<file path="config.mk">
export PLATFORM = ihp-sg13g2
export DESIGN_NAME = alu_mc
export DESIGN_NICKNAME = d
export VERILOG_FILES = /design/src/rtl/alu_pkg.sv /design/src/rtl/alu_mc_cla_addsub.sv /design/src/rtl/alu_mc.sv
export SDC_FILE = /design/constraint.sdc
export NUM_CORES = 1
export LEC_CHECK = 0
export ABC_AREA = 1
export BUFFER_PORTS_ARGS = -buffer_cell sg13g2_buf_2
export CAP_MARGIN = 20
export CORE_MARGIN = 25
export CORE_UTILIZATION = 54
export CTS_CLUSTER_SIZE = 6
export DETAILED_ROUTE_END_ITERATION = 8
export PLACE_DENSITY_LB_ADDON = 0.1
export SLEW_MARGIN = 20
export SYNTH_ARGS = -nofsm -noshare
export SYNTH_HDL_FRONTEND = slang
export SYNTH_SLANG_ARGS = --single-unit
</file>
<file path="constraint.sdc">
create_clock -name clk -period 2.5 [get_ports clk]
set_clock_uncertainty 0.1 [all_clocks]
set_input_delay 0.375 -clock clk [delete_from_list [all_inputs] [get_ports clk]]
set_output_delay 0.375 -clock clk [all_outputs]
set_load 0.05 [all_outputs]
</file>
<file path="src/rtl/alu_pkg.sv">
// Shared types for the multi-cycle ALU: opcodes, FSM states, flag bit positions.
package alu_pkg;

  typedef enum logic [2:0] {
    OP_ADD  = 3'b000,
    OP_SUB  = 3'b001,
    OP_NAND = 3'b010,
    OP_XOR  = 3'b011,
    OP_SLL  = 3'b100,
    OP_SRA  = 3'b101,
    OP_ROR  = 3'b110,
    OP_ILL  = 3'b111
  } op_t;

  typedef enum logic [1:0] {
    ST_IDLE  = 2'd0,
    ST_SHIFT = 2'd1,
    ST_DONE  = 2'd2
  } state_t;

  localparam int FLG_N = 2;
  localparam int FLG_Z = 1;
  localparam int FLG_V = 0;

endpackage

</file>
<file path="src/rtl/alu_mc_cla_addsub.sv">
// Parallel-prefix (Kogge-Stone) carry-lookahead adder/subtractor with signed overflow.
module cla_addsub #(
  parameter int WIDTH = 16
) (
  input  logic [WIDTH-1:0] a,
  input  logic [WIDTH-1:0] b,
  input  logic             sub,
  output logic [WIDTH-1:0] sum,
  output logic             ovfl
);
  localparam int LV = $clog2(WIDTH);

  logic [WIDTH-1:0] bx, p0, g, p, carry;

  assign bx = b ^ {WIDTH{sub}};
  assign p0 = a ^ bx;

  // Carry-in is folded into bit 0's generate so the prefix tree yields full carries.
  always_comb begin
    g = (a & bx) | {{(WIDTH-1){1'b0}}, p0[0] & sub};
    p = p0;
    for (int l = 0; l < LV; l++) begin
      g = g | (p & (g << (1 << l)));
      p = p & ((p << (1 << l)) | ~({WIDTH{1'b1}} << (1 << l)));
    end
  end

  assign carry = {g[WIDTH-2:0], sub};
  assign sum   = p0 ^ carry;
  assign ovfl  = g[WIDTH-1] ^ carry[WIDTH-1];

endmodule

</file>
<file path="src/rtl/alu_mc.sv">
// Multi-cycle ALU: single-cycle arithmetic/logic, bit-serial shifts, valid/ready handshake.
module alu_mc
  import alu_pkg::*;
#(
  parameter int WIDTH = 16,
  parameter bit SAT   = 1'b1
) (
  input  logic             clk,
  input  logic             rst_n,
  input  logic             in_valid,
  output logic             in_ready,
  input  logic [2:0]       op,
  input  logic [WIDTH-1:0] a,
  input  logic [WIDTH-1:0] b,
  output logic             out_valid,
  input  logic             out_ready,
  output logic [WIDTH-1:0] result,
  output logic [2:0]       flags,
  output logic             err
);
  localparam int SHW = $clog2(WIDTH);

  state_t           state_q, state_d;
  op_t              sop_q, sop_d, opc;
  logic [WIDTH-1:0] result_q, result_d, work_q, work_d;
  logic [2:0]       flags_q, flags_d;
  logic             err_q, err_d;
  logic [SHW-1:0]   cnt_q, cnt_d, amt;
  logic [WIDTH-1:0] sum, arith, imm, shifted;
  logic             ovfl, is_shift;

  assign opc      = op_t'(op);
  assign amt      = b[SHW-1:0];
  assign is_shift = (opc == OP_SLL) || (opc == OP_SRA) || (opc == OP_ROR);

  cla_addsub #(.WIDTH(WIDTH)) u_cla (
    .a    (a),
    .b    (b),
    .sub  (opc == OP_SUB),
    .sum  (sum),
    .ovfl (ovfl)
  );

  // Wrapped sum's MSB is inverted on overflow, so it tells the overflow direction.
  assign arith = (SAT && ovfl) ? (sum[WIDTH-1] ? {1'b0, {(WIDTH-1){1'b1}}}
                                               : {1'b1, {(WIDTH-1){1'b0}}})
                               : sum;

  always_comb begin
    unique case (opc)
      OP_NAND: imm = ~(a & b);
      OP_XOR:  imm = a ^ b;
      default: imm = a;
    endcase
  end

  always_comb begin
    unique case (sop_q)
      OP_SLL:  shifted = {work_q[WIDTH-2:0], 1'b0};
      OP_SRA:  shifted = {work_q[WIDTH-1], work_q[WIDTH-1:1]};
      default: shifted = {work_q[0], work_q[WIDTH-1:1]};
    endcase
  end

  always_comb begin
    state_d  = state_q;
    result_d = result_q;
    flags_d  = flags_q;
    err_d    = err_q;
    work_d   = work_q;
    cnt_d    = cnt_q;
    sop_d    = sop_q;
    unique case (state_q)
      ST_IDLE: if (in_valid) begin
        state_d = ST_DONE;
        err_d   = 1'b0;
        if (opc == OP_ADD || opc == OP_SUB) begin
          result_d       = arith;
          flags_d[FLG_N] = arith[WIDTH-1];
          flags_d[FLG_Z] = (arith == '0);
          flags_d[FLG_V] = ovfl;
        end else if (opc == OP_ILL) begin
          result_d = '0;
          err_d    = 1'b1;
        end else if (is_shift && amt != '0) begin
          work_d  = a;
          cnt_d   = amt;
          sop_d   = opc;
          state_d = ST_SHIFT;
        end else begin
          result_d       = imm;
          flags_d[FLG_Z] = (imm == '0);
        end
      end
      ST_SHIFT: begin
        work_d = shifted;
        cnt_d  = cnt_q - 1'b1;
        if (cnt_q == SHW'(1)) begin
          result_d       = shifted;
          flags_d[FLG_Z] = (shifted == '0);
          state_d        = ST_DONE;
        end
      end
      ST_DONE: if (out_ready) state_d = ST_IDLE;
      default: state_d = ST_IDLE;
    endcase
  end

  always_ff @(posedge clk or negedge rst_n) begin
    if (!rst_n) begin
      state_q  <= ST_IDLE;
      result_q <= '0;
      flags_q  <= '0;
      err_q    <= 1'b0;
      work_q   <= '0;
      cnt_q    <= '0;
      sop_q    <= OP_SLL;
    end else begin
      state_q  <= state_d;
      result_q <= result_d;
      flags_q  <= flags_d;
      err_q    <= err_d;
      work_q   <= work_d;
      cnt_q    <= cnt_d;
      sop_q    <= sop_d;
    end
  end

  assign in_ready  = (state_q == ST_IDLE);
  assign out_valid = (state_q == ST_DONE);
  assign result    = result_q;
  assign flags     = flags_q;
  assign err       = err_q;

endmodule

</file>
# Yosys cells after proc, flatten, opt, wreduce, memory -nomap -nowiden
# Index checks and enable logic that the tools add are counted.
[classes] reduce_logical=18 shift=0 n_div=0 bitwise=23 mux=36 addsub=1 multipliers=0 n_lt_le_gt_ge=0 eq_ne=21
[op_table] op="$mux W16" n=11
[op_table] op="$and A16 B16 Y16" n=9
[op_table] op="$pmux W16 S2" n=4
[op_table] op="$or A16 B16 Y16" n=4
[op_table] op="$xor A16 B16 Y16" n=4
[op_table] op="$logic_not A16 Y1" n=3
[op_table] op="$eq A3 B3 Y1 const B" n=6
[op_table] op="$mux W4" n=4
[op_table] op="$not A16 Y16" n=1
[op_table] op="$or A16 B1 Y16" n=1
[op_table] op="$reduce_and A5 Y1" n=3
[op_table] op="$mux W2" n=7
[op_table] op="$ne A2 B2 Y1 const B" n=4
[op_table] op="$pmux W4 S2" n=1
[op_table] op="$mux W1" n=7
[op_table] op="$eq A3 B2 Y1 const B" n=2
[op_table] op="$ne A3 B3 Y1 const B" n=2
[op_table] op="$pmux W2 S3" n=1
[op_table] op="$reduce_and A3 Y1" n=2
[op_table] op="$eq A4 B1 Y1 const B" n=1
[op_table] op="$ne A2 B1 Y1 const B" n=2
[op_table] op="$ne A4 B4 Y1 const B" n=1
[op_table] op="$reduce_and A4 Y1" n=1
[op_table] op="$reduce_bool A4 Y1" n=1
[op_table] op="14 further kinds" n=17
[word_totals] romBits=0 latchBits=0 elab_cells=107 output_inout_bits=22 ramBits=0 inputBits=39 ff_bits=45 memories=0

# Logic depth before layout (Yosys ltp)
# Gate-level depths: netlist of the first run.
[logic_depth] ltp_word=20 depth_mapped=33 ltp_nobuf=31

# Hierarchy
# A second synthesis of the first run with hierarchy kept.
[unflattened] hier_cells=627 area_unflattened_um2=7545.2
[modules_own_cells] module="alu_mc" cells_each=475 n_inst=1 seq_area_each_um2=2204.5 area_each_um2=6101.0
[modules_own_cells] module="cla_addsub" cells_each=152 n_inst=1 seq_area_each_um2=0.0 area_each_um2=1444.3

# Least setup slack after synthesis of the first run
# No wires, ideal clock.
[synth_path] path_kind="input to register" from="in op[0]" to="reg flags_q[1], in the netlist flags[1]" arrival_ns=2.408 required_time_ns=2.278 setup_time_ns=0.122 n_path_buf=2 path_slack_ns=-0.130 stages=30 cell_sequence="buf_4 -> nand2_2 -> o21ai_1 -> a21oi_2 -> nand2_2 -> nand3_1 -> nand2_2 -> nand2_2 -> nand2_2 -> nand3_1 -> nand2_1 -> nand3_1 -> nand2_2 -> nand3_1 -> nand2_1 -> nand3_1 -> nand2_2 -> nand3_1 -> nand2_2 -> nand2_1 -> nand2_2 -> buf_4 -> nand2_1 -> nand2_2 -> nand2_1 -> nor2_2 -> nand3_1 -> nand2_1 -> nand2_1 -> a21oi_2"
[synth_between] elab_chain_len=19 word_cells_on_any_way=43 cone_classes="9 x eq/ne; 8 x mux; 18 x bitwise; 8 x reduce/logical"
[synth_rtl] element="from (decl)" line_no="alu_mc.sv:12" source="input logic [2:0] op,"
[synth_rtl] element="$eq A3 B1 Y1" line_no="alu_mc.sv:39, alu_mc.sv:77"
[synth_rtl] element="$xor A16 B16 Y16" line_no="alu_mc_cla_addsub.sv:15" source="assign bx = b ^ {WIDTH{sub}};"
[synth_rtl] element="$xor A16 B16 Y16" line_no="alu_mc_cla_addsub.sv:16" source="assign p0 = a ^ bx;"
[synth_rtl] element="$and A1 B1 Y1" line_no="alu_mc_cla_addsub.sv:20" source="g = (a & bx) | {{(WIDTH-1){1'b0}}, p0[0] & sub};"
[synth_rtl] element="$or A16 B1 Y16" line_no="alu_mc_cla_addsub.sv:20"
[synth_rtl] element="$or A16 B16 Y16 or $and A16 B16 Y16 (tied branches)" line_no="alu_mc_cla_addsub.sv:23" source="g = g | (p & (g << (1 << l)));"
[synth_rtl] element="$and A16 B16 Y16 or $or A16 B16 Y16 (tied branches)" line_no="alu_mc_cla_addsub.sv:23"
[synth_rtl] element="$or A16 B16 Y16 or $and A16 B16 Y16 (tied branches)" line_no="alu_mc_cla_addsub.sv:23"
[synth_rtl] element="(+3 left out)"
[synth_rtl] element="$or A16 B16 Y16 or $and A16 B16 Y16 (tied branches)" line_no="alu_mc_cla_addsub.sv:23"
[synth_rtl] element="$xor A16 B16 Y16 or $or A16 B16 Y16 (tied branches)" line_no="alu_mc_cla_addsub.sv:29, alu_mc_cla_addsub.sv:23"
[synth_rtl] element="$mux W16 or $xor A1 B1 Y1 (tied branches)" line_no="alu_mc.sv:45, alu_mc_cla_addsub.sv:30"
[synth_rtl] element="$mux W16" line_no="alu_mc.sv:45" source="assign arith = (SAT && ovfl) ? (sum[WIDTH-1] ? {1'b0, {(WIDTH-1){1'b1}}}"
[synth_rtl] element="$logic_not A16 Y1" line_no="alu_mc.sv:80" source="flags_d[FLG_Z] = (arith == '0);"
[synth_rtl] element="$mux W1" line_no="alu_mc.sv:77" source="if (opc == OP_ADD || opc == OP_SUB) begin"
[synth_rtl] element="$mux W2" line_no="alu_mc.sv:74" source="ST_IDLE: if (in_valid) begin"
[synth_rtl] element="$pmux W1 S2" line_no="alu_mc.sv:73" source="unique case (state_q)"
[synth_rtl] element="to (signal assigned)" line_no="alu_mc.sv:121" source="flags_q <= flags_d;"
[synth_rtl] element="to (decl)" line_no="alu_mc.sv:26" source="logic [2:0] flags_q, flags_d;"
# Several ways; a longest one is shown, not always the timed one. The select of a mux whose other input is x is not followed.
# A chain may end at the register's enable or synchronous reset.

# Worst setup path after layout of the first run
[layout_path] from="in op[2]" to="reg flags_q[1], in the netlist flags[1]"
# Same word-level chain as after synthesis.

==> parameters.txt, run 1 <==
Parameter                              Value

Clock tree
  CTS clk-pin slew, worst paths    50 ps
  Clock tree from TritonCTS    done
  Largest buffer count on any clock path    2
  Number of sinks driven by the clock tree    45
  Clock Latency Late Sink    230 ps
  Clock buffers created by TritonCTS    9
  Level count of the clock H-tree    3
  Root Driver    buf_4

Place
  Instance area after placement    8159 sq um
  Hpwl dp    15090 um
  Total of buffers placed on input and output ports    60
  Total placed cells including tap cells    769
  Worst slack after detailed placement    -560.6 ps
  Last weighted congestion value of the routability-driven placer    0.5409

Finish
  Finished Cell Area    9524 sq um
  Number of non-filler instances in the completed layout    902
  Most frequent standard cell in the layout excluding fill and tap cells    buf_1
  Fraction of layout instances using a drive strength above 1    0.1608
  Area Growth Syn to Fin    39.30%
  Antenna diode instance count    0
  Final net count    940
  Most frequent cells in the layout    buf_1, nor2_1, nand2_1, o21ai_1, inv_1

Global routing
  Gr ovfl total    0
  Antenna violations before repair    0
  Wire length of the first global-routing pass    33470 um
  Vias in the first global route    5225
  Aggregate global-route resource usage    0.1117
  Maximum number of pins on one net before global-route repair    9

STA
  Max-slew violations    0
  Hold WS    182.2 ps
  Final min period    3122 ps
  Achievable frequency    320.3 MHz
  Number of max-fanout violations in the final report    0
  Headroom to the max-slew limit    0.8655
  Part of the cycle the worst path needs    1.249
  Worst setup slack after layout    -621.9 ps
  Actual transition at the worst max-transition pin    337.3 ps
  Unrepaired setup endpoints after global routing    yes
  Final hold violations    0
  Final count of negative-setup-slack endpoints    19

Setup path
  Nature of the critical path endpoint    register
  Launch point of the worst path    op[2]
  Req. time, crit path    2510 ps
  Start-to-end type of the worst setup path    primary input to register
  Arrival time of the worst setup path    3140 ps
  Critical path startpoint category    primary input
  Crit Path Max Fanout    8
  Crit Reg-Reg Startpoint    state_q[0]
  Dominant delay contributor by cell family on the critical path    simple AND/OR/NAND/NOR gates
  Slowest cell on the critical path    o21ai_1
  Worst stage delay on the critical path    210 ps
  Cell repeated most along the worst path    nand2_2
  Total buffers and inverters traversed by the critical path    2

Yosys
  Gate count after technology mapping    596
  Total of flip-flops plus latches after synthesis    45
  Most used flip-flop cell after synthesis    dfrbpq_1
  Share of synthesized area occupied by flip-flops and latches    0.3225
  Warning count from the yosys run    1
  Synth unique cells    30
  Syn Std Cell Area    6837 sq um
  Synthesized net count    635
  Mapped Avg Cell Area    11.47 sq um

Floorplanning
  Die H    162.5 um
  Core box area    12260 sq um
  Chip width    162.5 um
  Number of cell rows    29
  Ports    61
  Starting utilization of the core area    0.5576
  Die Footprint    26410 sq um
  Well Taps    0

Hold path
  Worst hold start    sop_q[2]
  Worst hold-check path type    register to register

Drt
  Number of nets with antenna violations after routing    0
  Number of detailed-routing iterations run before antenna repair    5
  WL/cell    25.02 um
  Aggregate routed wire length    22570 um
  Count of routing violations after the opening detailed-route iteration    621
  Remaining DRCs    0
  Via density per instance    6.198
  Count of vias placed by the detailed router    5591

Job
  MaxCap Viol Count    0

Pwr
  Static leakage power    233.1 nW
  Maximum vdd ir drop    6.851 mV
  Power, Total    0.003691 W
  Pwr/cell area    387.5 nW/um^2

Status
  Violated checks    negative setup slack
  Result of the run    finished with violations
[kinds of logic (layout without fill, tap and decap cells)]
logic type,after synthesis,in the layout,synth area share
buffers and inverters,98,404,0.09369
flip-flops,45,45,0.3225
AND/OR/NAND/NOR,279,279,0.3299
multiplexers,1,1,0.002654
XOR/XNOR,17,17,0.03610
AO/OA/AOI/OAI,156,156,0.2152
[metrics by stage]
| step | util | setup TNS [ps] |
|---|---|---|
| 5_1_grt | 0.7768 | -12950 |
| 4_1_cts | 0.7462 | -2255 |
| 3_5_place_dp | 0.6655 | -7568 |
| 3_3_place_gp | 0.6655 | -4052 |
| 2_1_floorplan | - | -130.1 |
| 6_report | 0.7768 | -9459 |
[timing repair]
item,4_1_cts,5_1_grt
resized for setup,15,47
endpoints found under the setup margin,18,19
setup buffers,104,30
pin swaps,17,35
hold buffers,0,0
[synthesized netlist by cell type (2+ instances only)]
master | instances | share of area
a21oi_2 | 2 | 0.0042
xor2_1 | 13 | 0.028
nand3b_1 | 3 | 0.0056
a21o_1 | 4 | 0.0074
nand2_1 | 100 | 0.11
nor2b_1 | 18 | 0.024
o21ai_1 | 77 | 0.10
buf_2 | 2 | 0.0027
nand2b_1 | 6 | 0.0080
a21oi_1 | 56 | 0.074
inv_1 | 72 | 0.057
dfrbpq_1 | 45 | 0.32
buf_4 | 5 | 0.011
nor2_1 | 85 | 0.090
xnor2_1 | 4 | 0.0085
buf_1 | 16 | 0.017
nor2_2 | 3 | 0.0048
nand4_1 | 7 | 0.011
a22oi_1 | 17 | 0.027
nor3_1 | 8 | 0.011
nand2_2 | 12 | 0.019
nand3_1 | 33 | 0.044
[path summary, 6_finish.rpt]
path	to	slack, ps	cells past startpoint
hold reg to reg	sop_q[2]	180	1
max in group asynchronous	result[6]	1520	3
setup reg to reg	result[9]	700	10
setup / recovery	flags[1]	-620	29
hold / removal	sop_q[2]	180	1
min in group asynchronous	cnt_q[2]	230	1
[cell type report]
type	instances	area, sq um
Multi-Input combinational cell	453	4150
Fill cell	552	2736
Timing Repair Buffer	318	2607
Sequential cell	45	2205
Inverter	74	415.5
Clock buffer	9	130.6
Clock inverter	3	16.33
[power by group]
| part | switching (W) | internal, W |
|---|---|---|
| Sequential | 0.000128 | 0.00144 |
| Clock | 0.000176 | 0.000136 |
| Combinational | 0.00119 | 0.000629 |
| Total | 0.00149 | 0.00220 |
[registers in the layout, indices dropped and copies added, names as in the netlist]
signal,count
flags,3
result,16
err,1
work_q,16
cnt_q,4
sop_q,3
state_q,2
[layer usage]
layer	up-vias	GRT usage	wire length [um]
Metal3	496	0.1624	9290
Metal4	20	0.02911	3219
Metal1	2591	-	-
Metal5	-	0	75
Metal2	2484	0.2711	9979
[worst register-to-register path, delay by kind of cell (launching register included)]
kind / cells / stage delay, ps
and+or+nand+nor: 3 / 400
buffers and inverters: 6 / 850
DFF: 1 / 200
AOI/OAI and AO/OA: 1 / 110
Power figures use the tool's default switching activity.
==> inputs of run 2 (changes only) <==
--- a/config.mk
+++ b/config.mk
@@ -13,7 +13,7 @@
 export CTS_CLUSTER_SIZE = 6
 export DETAILED_ROUTE_END_ITERATION = 8
 export PLACE_DENSITY_LB_ADDON = 0.1
-export SLEW_MARGIN = 20
+export SETUP_SLACK_MARGIN = 0.02
 export SYNTH_ARGS = -nofsm -noshare
 export SYNTH_HDL_FRONTEND = slang
 export SYNTH_SLANG_ARGS = --single-unit
==> run 2 against run 1 <==
Effect of this change: sequential share of layout area is essentially flat; highest routed layer unchanged; global-route usage shrank 0.63 points; critical path depth grew 1; hold slack gained 2.1 ps; power shrank 0.87%; the run still ends with negative setup slack unresolved; combinational power is essentially flat; final cell count grew 1.7%; first-iteration DRC count shrank 0.48%; non-clock buffer count grew 15; final area shrank 0.13%.
==> parameters.txt, run 2 (synthesis gave the netlist of run 1 again) <==
Parameter                              Value

Setup path
  Register-to-register setup slack    850 ps
  Critical path startpoint category    primary input
  Start-to-end type of the worst setup path    primary input to register
  Nature of the critical path endpoint    register
  Slowest cell on the critical path    buf_2
  Worst stage delay on the critical path    150 ps
  Crit Path Max Fanout    6
  Arrival time of the worst setup path    3010 ps
  Worst reg-to-reg path cell count    8
  Crit Reg-Reg Startpoint    sop_q[2]
  Capture instance of the worst register-to-register path    flags[1]
  Req. time, crit path    2500 ps
  Cell repeated most along the worst path    nand2_2

STA
  Actual transition at the worst max-transition pin    322.5 ps
  Hold WS    184.3 ps
  Final count of negative-setup-slack endpoints    18
  Part of the cycle the worst path needs    1.203
  Final min period    3007 ps
  Max-slew violations    0
  Number of max-fanout violations in the final report    0
  Final hold violations    0
  Accumulated negative setup slack    -6905 ps
  Headroom to the max-slew limit    0.8714
  Unrepaired setup endpoints after global routing    yes
  Achievable frequency    332.6 MHz
  Worst setup slack after layout    -506.9 ps

Finish
  Area Growth Syn to Fin    39.12%
  Final standard cell utilization of the core    0.7758
  Fraction of layout instances using a drive strength above 1    0.1439
  Most frequent cells in the layout    buf_1, nand2_1, nor2_1, o21ai_1, buf_2
  Most frequent standard cell in the layout excluding fill and tap cells    buf_1
  Antenna diode instance count    0
  Final net count    955

Floorplanning
  Core box area    12260 sq um
  Starting utilization of the core area    0.5576
  Die H    162.5 um
  Chip width    162.5 um
  Number of cell rows    29
  Die Footprint    26410 sq um
  Ports    61
  Well Taps    0

Drt
  Aggregate routed wire length    22490 um
  WL/cell    24.53 um
  Number of detailed-routing iterations run before antenna repair    5
  Number of nets with antenna violations after routing    0
  Remaining DRCs    0
  Count of routing violations after the opening detailed-route iteration    618
  Via density per instance    6.203
  Count of vias placed by the detailed router    5688

Clock tree
  CTS clk-pin slew, worst paths    50 ps
  Number of sinks driven by the clock tree    45
  Hold bufs inserted after CTS    0
  Largest buffer count on any clock path    2
  Clock Latency Late Sink    230 ps
  Root Driver    buf_4
  Clock tree from TritonCTS    done
  Level count of the clock H-tree    3
  Clock buffers created by TritonCTS    9

Global routing
  Maximum number of pins on one net before global-route repair    9
  Wire length of the first global-routing pass    31880 um
  Antenna violations before repair    0
  Gr ovfl total    0
  Aggregate global-route resource usage    0.1054
  Vias in the first global route    4998

Pwr
  Maximum vdd ir drop    5.473 mV
  Pwr/cell area    384.7 nW/um^2
  Static leakage power    229.3 nW

Hold path
  Hold Crit Depth    1
  Worst hold start    sop_q[2]
  Worst hold endpoint    sop_q[2]
  Worst hold-check path type    register to register

Job
  MaxCap Viol Count    0

Place
  Last weighted congestion value of the routability-driven placer    0.5426
  Total of buffers placed on input and output ports    60
  Hpwl dp    15120 um

Status
  Result of the run    finished with violations
  Violated checks    negative setup slack
[run 2: how the worst max path moves through the flow]
stage / slack (ps) / depth (start not counted) / startpoint / end
after floorplan: -130 / 29 / op[0] / flags[1]
after detailed placement: -410 / 31 / op[2] / flags[1]
after global placement: -250 / 31 / op[2] / flags[1]
after global routing: -650 / 31 / op[2] / result[7]
after CTS: -90 / 29 / op[1] / flags[1]
final: -510 / 30 / op[2] / flags[1]
[run 2: area by class of cell]
type | instances | area, sq um
inverters | 74 | 419.1
multi-input cells | 453 | 4095
repair buffers | 333 | 2645
clock buffers | 9 | 130.6
fillers | 578 | 2749
flip-flops and latches | 45 | 2205
clock inverters | 3 | 16.33
[run 2: per-stage QoR]
step                cells  area (sq um)  worst slack (ps)  power (W)
detailed placement    764          8138            -409.4   0.003128
finish                917          9511            -506.9   0.003659
CTS                   886          9192            -93.94   0.003527
global placement      764          8138            -252.3   0.003088
floorplan             596          6849            -128.0   0.002632
global route          917          9511            -652.7   0.003855
[run 2: worst max-delay path: cells and delay by family]
family,cells,cell delay (ps)
compound gates,3,260
buf+inv,4,430
simple gates,23,1960
[run 2: layer usage]
metal   up-vias  global-route usage  wire length [um]
Metal1     2624                   -                 -
Metal3      541              0.1571              9107
Metal2     2517              0.2672              9859
Metal5        -                   0                30
Metal4        6             0.01120              3496
[run 2: repair_timing]
item	in CTS	in global routing
pin swaps	19	18
setup buffers	114	33
gates resized for setup	17	19
endpoints found under the hold margin	0	0
endpoints found under the setup margin	16	19
[run 2: report_power, final]
part	total, W	switching [W]	internal (W)
Combinational	0.00178	0.00117	0.000610
Clock	0.000311	0.000175	0.000137
Sequential	0.00157	0.000129	0.00144
==> inputs of run 3 (changes only) <==
--- a/config.mk
+++ b/config.mk
@@ -5,15 +5,14 @@
 export SDC_FILE = /design/constraint.sdc
 export NUM_CORES = 1
 export LEC_CHECK = 0
-export ABC_AREA = 1
 export BUFFER_PORTS_ARGS = -buffer_cell sg13g2_buf_2
-export CAP_MARGIN = 20
 export CORE_MARGIN = 25
-export CORE_UTILIZATION = 54
+export CORE_UTILIZATION = 56
 export CTS_CLUSTER_SIZE = 6
 export DETAILED_ROUTE_END_ITERATION = 8
 export PLACE_DENSITY_LB_ADDON = 0.1
 export SETUP_SLACK_MARGIN = 0.02
 export SYNTH_ARGS = -nofsm -noshare
 export SYNTH_HDL_FRONTEND = slang
+export SYNTH_HIERARCHICAL = 1
 export SYNTH_SLANG_ARGS = --single-unit
==> run 3 against run 2 <==
Effect of this change: the run still ends with negative setup slack unresolved; worst setup slack got worse by 65 ps; area after synthesis increased by 40%; die area increased by 23%; flip-flop and latch count unchanged; largest power group unchanged.
==> parameters.txt, run 3 <==
Parameter                              Value

Status
  Result of the run    finished with violations
  Violated checks    negative setup slack

Drt
  Aggregate routed wire length    26620 um
  Total length of routed Metal3 wires    11760 um
  WL/cell    25.52 um
  Via density per instance    6.507
  Remaining DRCs    0
  Count of routing violations after the opening detailed-route iteration    690
  Highest Signal Layer    Metal5
  Total Metal4 wirelength after detailed routing    1957 um
  Number of detailed-routing iterations run before antenna repair    5
  Count of vias placed by the detailed router    6787
  Metal2 layer wirelength in the final routing    12870 um
  Number of nets with antenna violations after routing    0

Global routing
  Gr ovfl total    0
  Wire length of the first global-routing pass    41520 um
  Maximum number of pins on one net before global-route repair    9
  Aggregate global-route resource usage    0.1064
  Antenna violations before repair    0
  Vias in the first global route    6381

Pwr
  Power, Total    0.003772 W
  Pwr/cell area    316.3 nW/um^2
  Maximum vdd ir drop    5.632 mV
  Static leakage power    367.2 nW

Place
  Total of buffers placed on input and output ports    60
  Last weighted congestion value of the routability-driven placer    0.5182
  Worst slack after detailed placement    -797.2 ps
  Total placed cells including tap cells    973
  Hpwl dp    20750 um
  Instance area after placement    10920 sq um

Yosys
  Area share of the largest cell type after synthesis    0.2310
  Gate count after technology mapping    783
  Share of synthesized area occupied by flip-flops and latches    0.2310
  Warning count from the yosys run    4
  Synthesized net count    822
  Mapped Avg Cell Area    12.19 sq um
  Syn Std Cell Area    9544 sq um
  Synth unique cells    37
  List of most frequent post-synthesis cells    a21oi_1, o21ai_1, nand2_1
  Cell taking the most area after synthesis    dfrbpq_1
  Total of flip-flops plus latches after synthesis    45
  Most area-consuming cells after synthesis    dfrbpq_1, a21oi_1, o21ai_1, mux2_1, nand2_1
  Most used flip-flop cell after synthesis    dfrbpq_1

Floorplanning
  Ports    61
  Number of cell rows    34
  Chip width    180.5 um
  Starting utilization of the core area    0.5709
  Die H    180.5 um
  Die Footprint    32600 sq um
  Core box area    16720 sq um
  Well Taps    0

STA
  Final hold violations    0
  Number of max-fanout violations in the final report    0
  Final min period    3072 ps
  Worst setup slack after layout    -571.8 ps
  Part of the cycle the worst path needs    1.229
  Unrepaired setup endpoints after global routing    yes
  Max-slew violations    0
  Actual transition at the worst max-transition pin    568.4 ps
  Hold WS    185.1 ps
  Headroom to the max-slew limit    0.7733
  Final count of negative-setup-slack endpoints    19
  Achievable frequency    325.5 MHz

Clock tree
  Clock buffers created by TritonCTS    9
  Clock Latency Late Sink    230 ps
  Root Driver    buf_4
  CTS clk-pin slew, worst paths    40 ps
  Number of sinks driven by the clock tree    45
  Largest buffer count on any clock path    2
  Hold bufs inserted after CTS    0
  Level count of the clock H-tree    3
  Clock tree from TritonCTS    done

Finish
  Finished Cell Area    11930 sq um
  Most frequent standard cell in the layout excluding fill and tap cells    buf_1
  Number of non-filler instances in the completed layout    1043
  Antenna diode instance count    0
  Final net count    1081
  Area Growth Syn to Fin    24.96%
  Fraction of layout instances using a drive strength above 1    0.1448
  Most frequent cells in the layout    buf_1, o21ai_1, buf_2, a21oi_1, nand2_1

Setup path
  Start-to-end type of the worst setup path    primary input to register
  Nature of the critical path endpoint    register
  Arrival time of the worst setup path    3080 ps
  Req. time, crit path    2510 ps
  Critical path startpoint category    primary input
  Crit Path Max Fanout    6

Job
  MaxCap Viol Count    0

Hold path
  Worst hold-check path type    register to register
## run 3: cell families after synthesis
group | Yosys count | share of synthesized area
muxes | 30 | 0.05704
DFF | 45 | 0.2310
and+or+nand+nor | 334 | 0.3067
AOI/OAI and AO/OA | 243 | 0.2530
xor gates and xnor gates | 46 | 0.06997
buffers and inverters | 85 | 0.08233
## run 3: final timing paths
path	start	endpoint	slack [ps]	cells after the start
worst max-delay path	op[2]	result[11]	-570	23
worst min-delay path	flags[0]	flags[0]	190	2
worst max register to register	sop_q[1]	result[10]	800	7
worst min register to register	flags[0]	flags[0]	190	2
max in group asynchronous	rst_n	result[0]	1510	3
min in group asynchronous	rst_n	work_q[10]	290	1
## run 3: critical path, stage by stage
cell and delay [ps]:
buf_16 60, nor2_2 60, and2_2 150, buf_8 90, nor2b_2 100, a22oi_1 100, buf_1 90, a21o_2 150
a22oi_1 100, or3_1 120, a221oi_1 80, buf_4 120, a221oi_1 220, buf_1 120, a22oi_1 80, nor4_2 300
and2_2 230, buf_2 100, buf_2 70, a21o_1 80, a21oi_2 90, a21oi_2 90, mux2_1 100
## run 3: power breakdown
group / internal [W] / switching, W
Sequential: 0.00142 / 0.000181
Combinational: 0.000776 / 0.00109
Clock: 0.000136 / 0.000161
Total: 0.00234 / 0.00144
## run 3: final cells by class
| type | count | area (sq um) |
|---|---|---|
| Clock inverter | 3 | 16.33 |
| Multi-Input combinational cell | 653 | 6724 |
| Sequential cell | 45 | 2205 |
| Timing Repair Buffer | 302 | 2667 |
| Fill cell | 865 | 4792 |
| Clock buffer | 9 | 130.6 |
| Inverter | 31 | 183.3 |
## run 3: per-layer routing
layer,GRT usage,vias up
Metal5,0,-
Metal2,0.2664,3101
Metal3,0.1659,379
Metal4,0.004999,3
Metal1,-,3304
## run 3: repair_timing
| action | 4_1_cts | 5_1_grt |
|---|---|---|
| pin swaps | 47 | 34 |
| setup buffers | 64 | 13 |
| resized for setup | 45 | 20 |
| endpoints found under the hold margin | 0 | 0 |
| endpoints found under the setup margin | 19 | 42 |
## run 3: through the flow
step | utilization | setup TNS (ps)
floorplan | - | -8266
global placement | 0.6531 | -10370
detailed placement | 0.6531 | -12250
CTS | 0.7049 | -9897
global route | 0.7134 | -12080
finish | 0.7134 | -9522
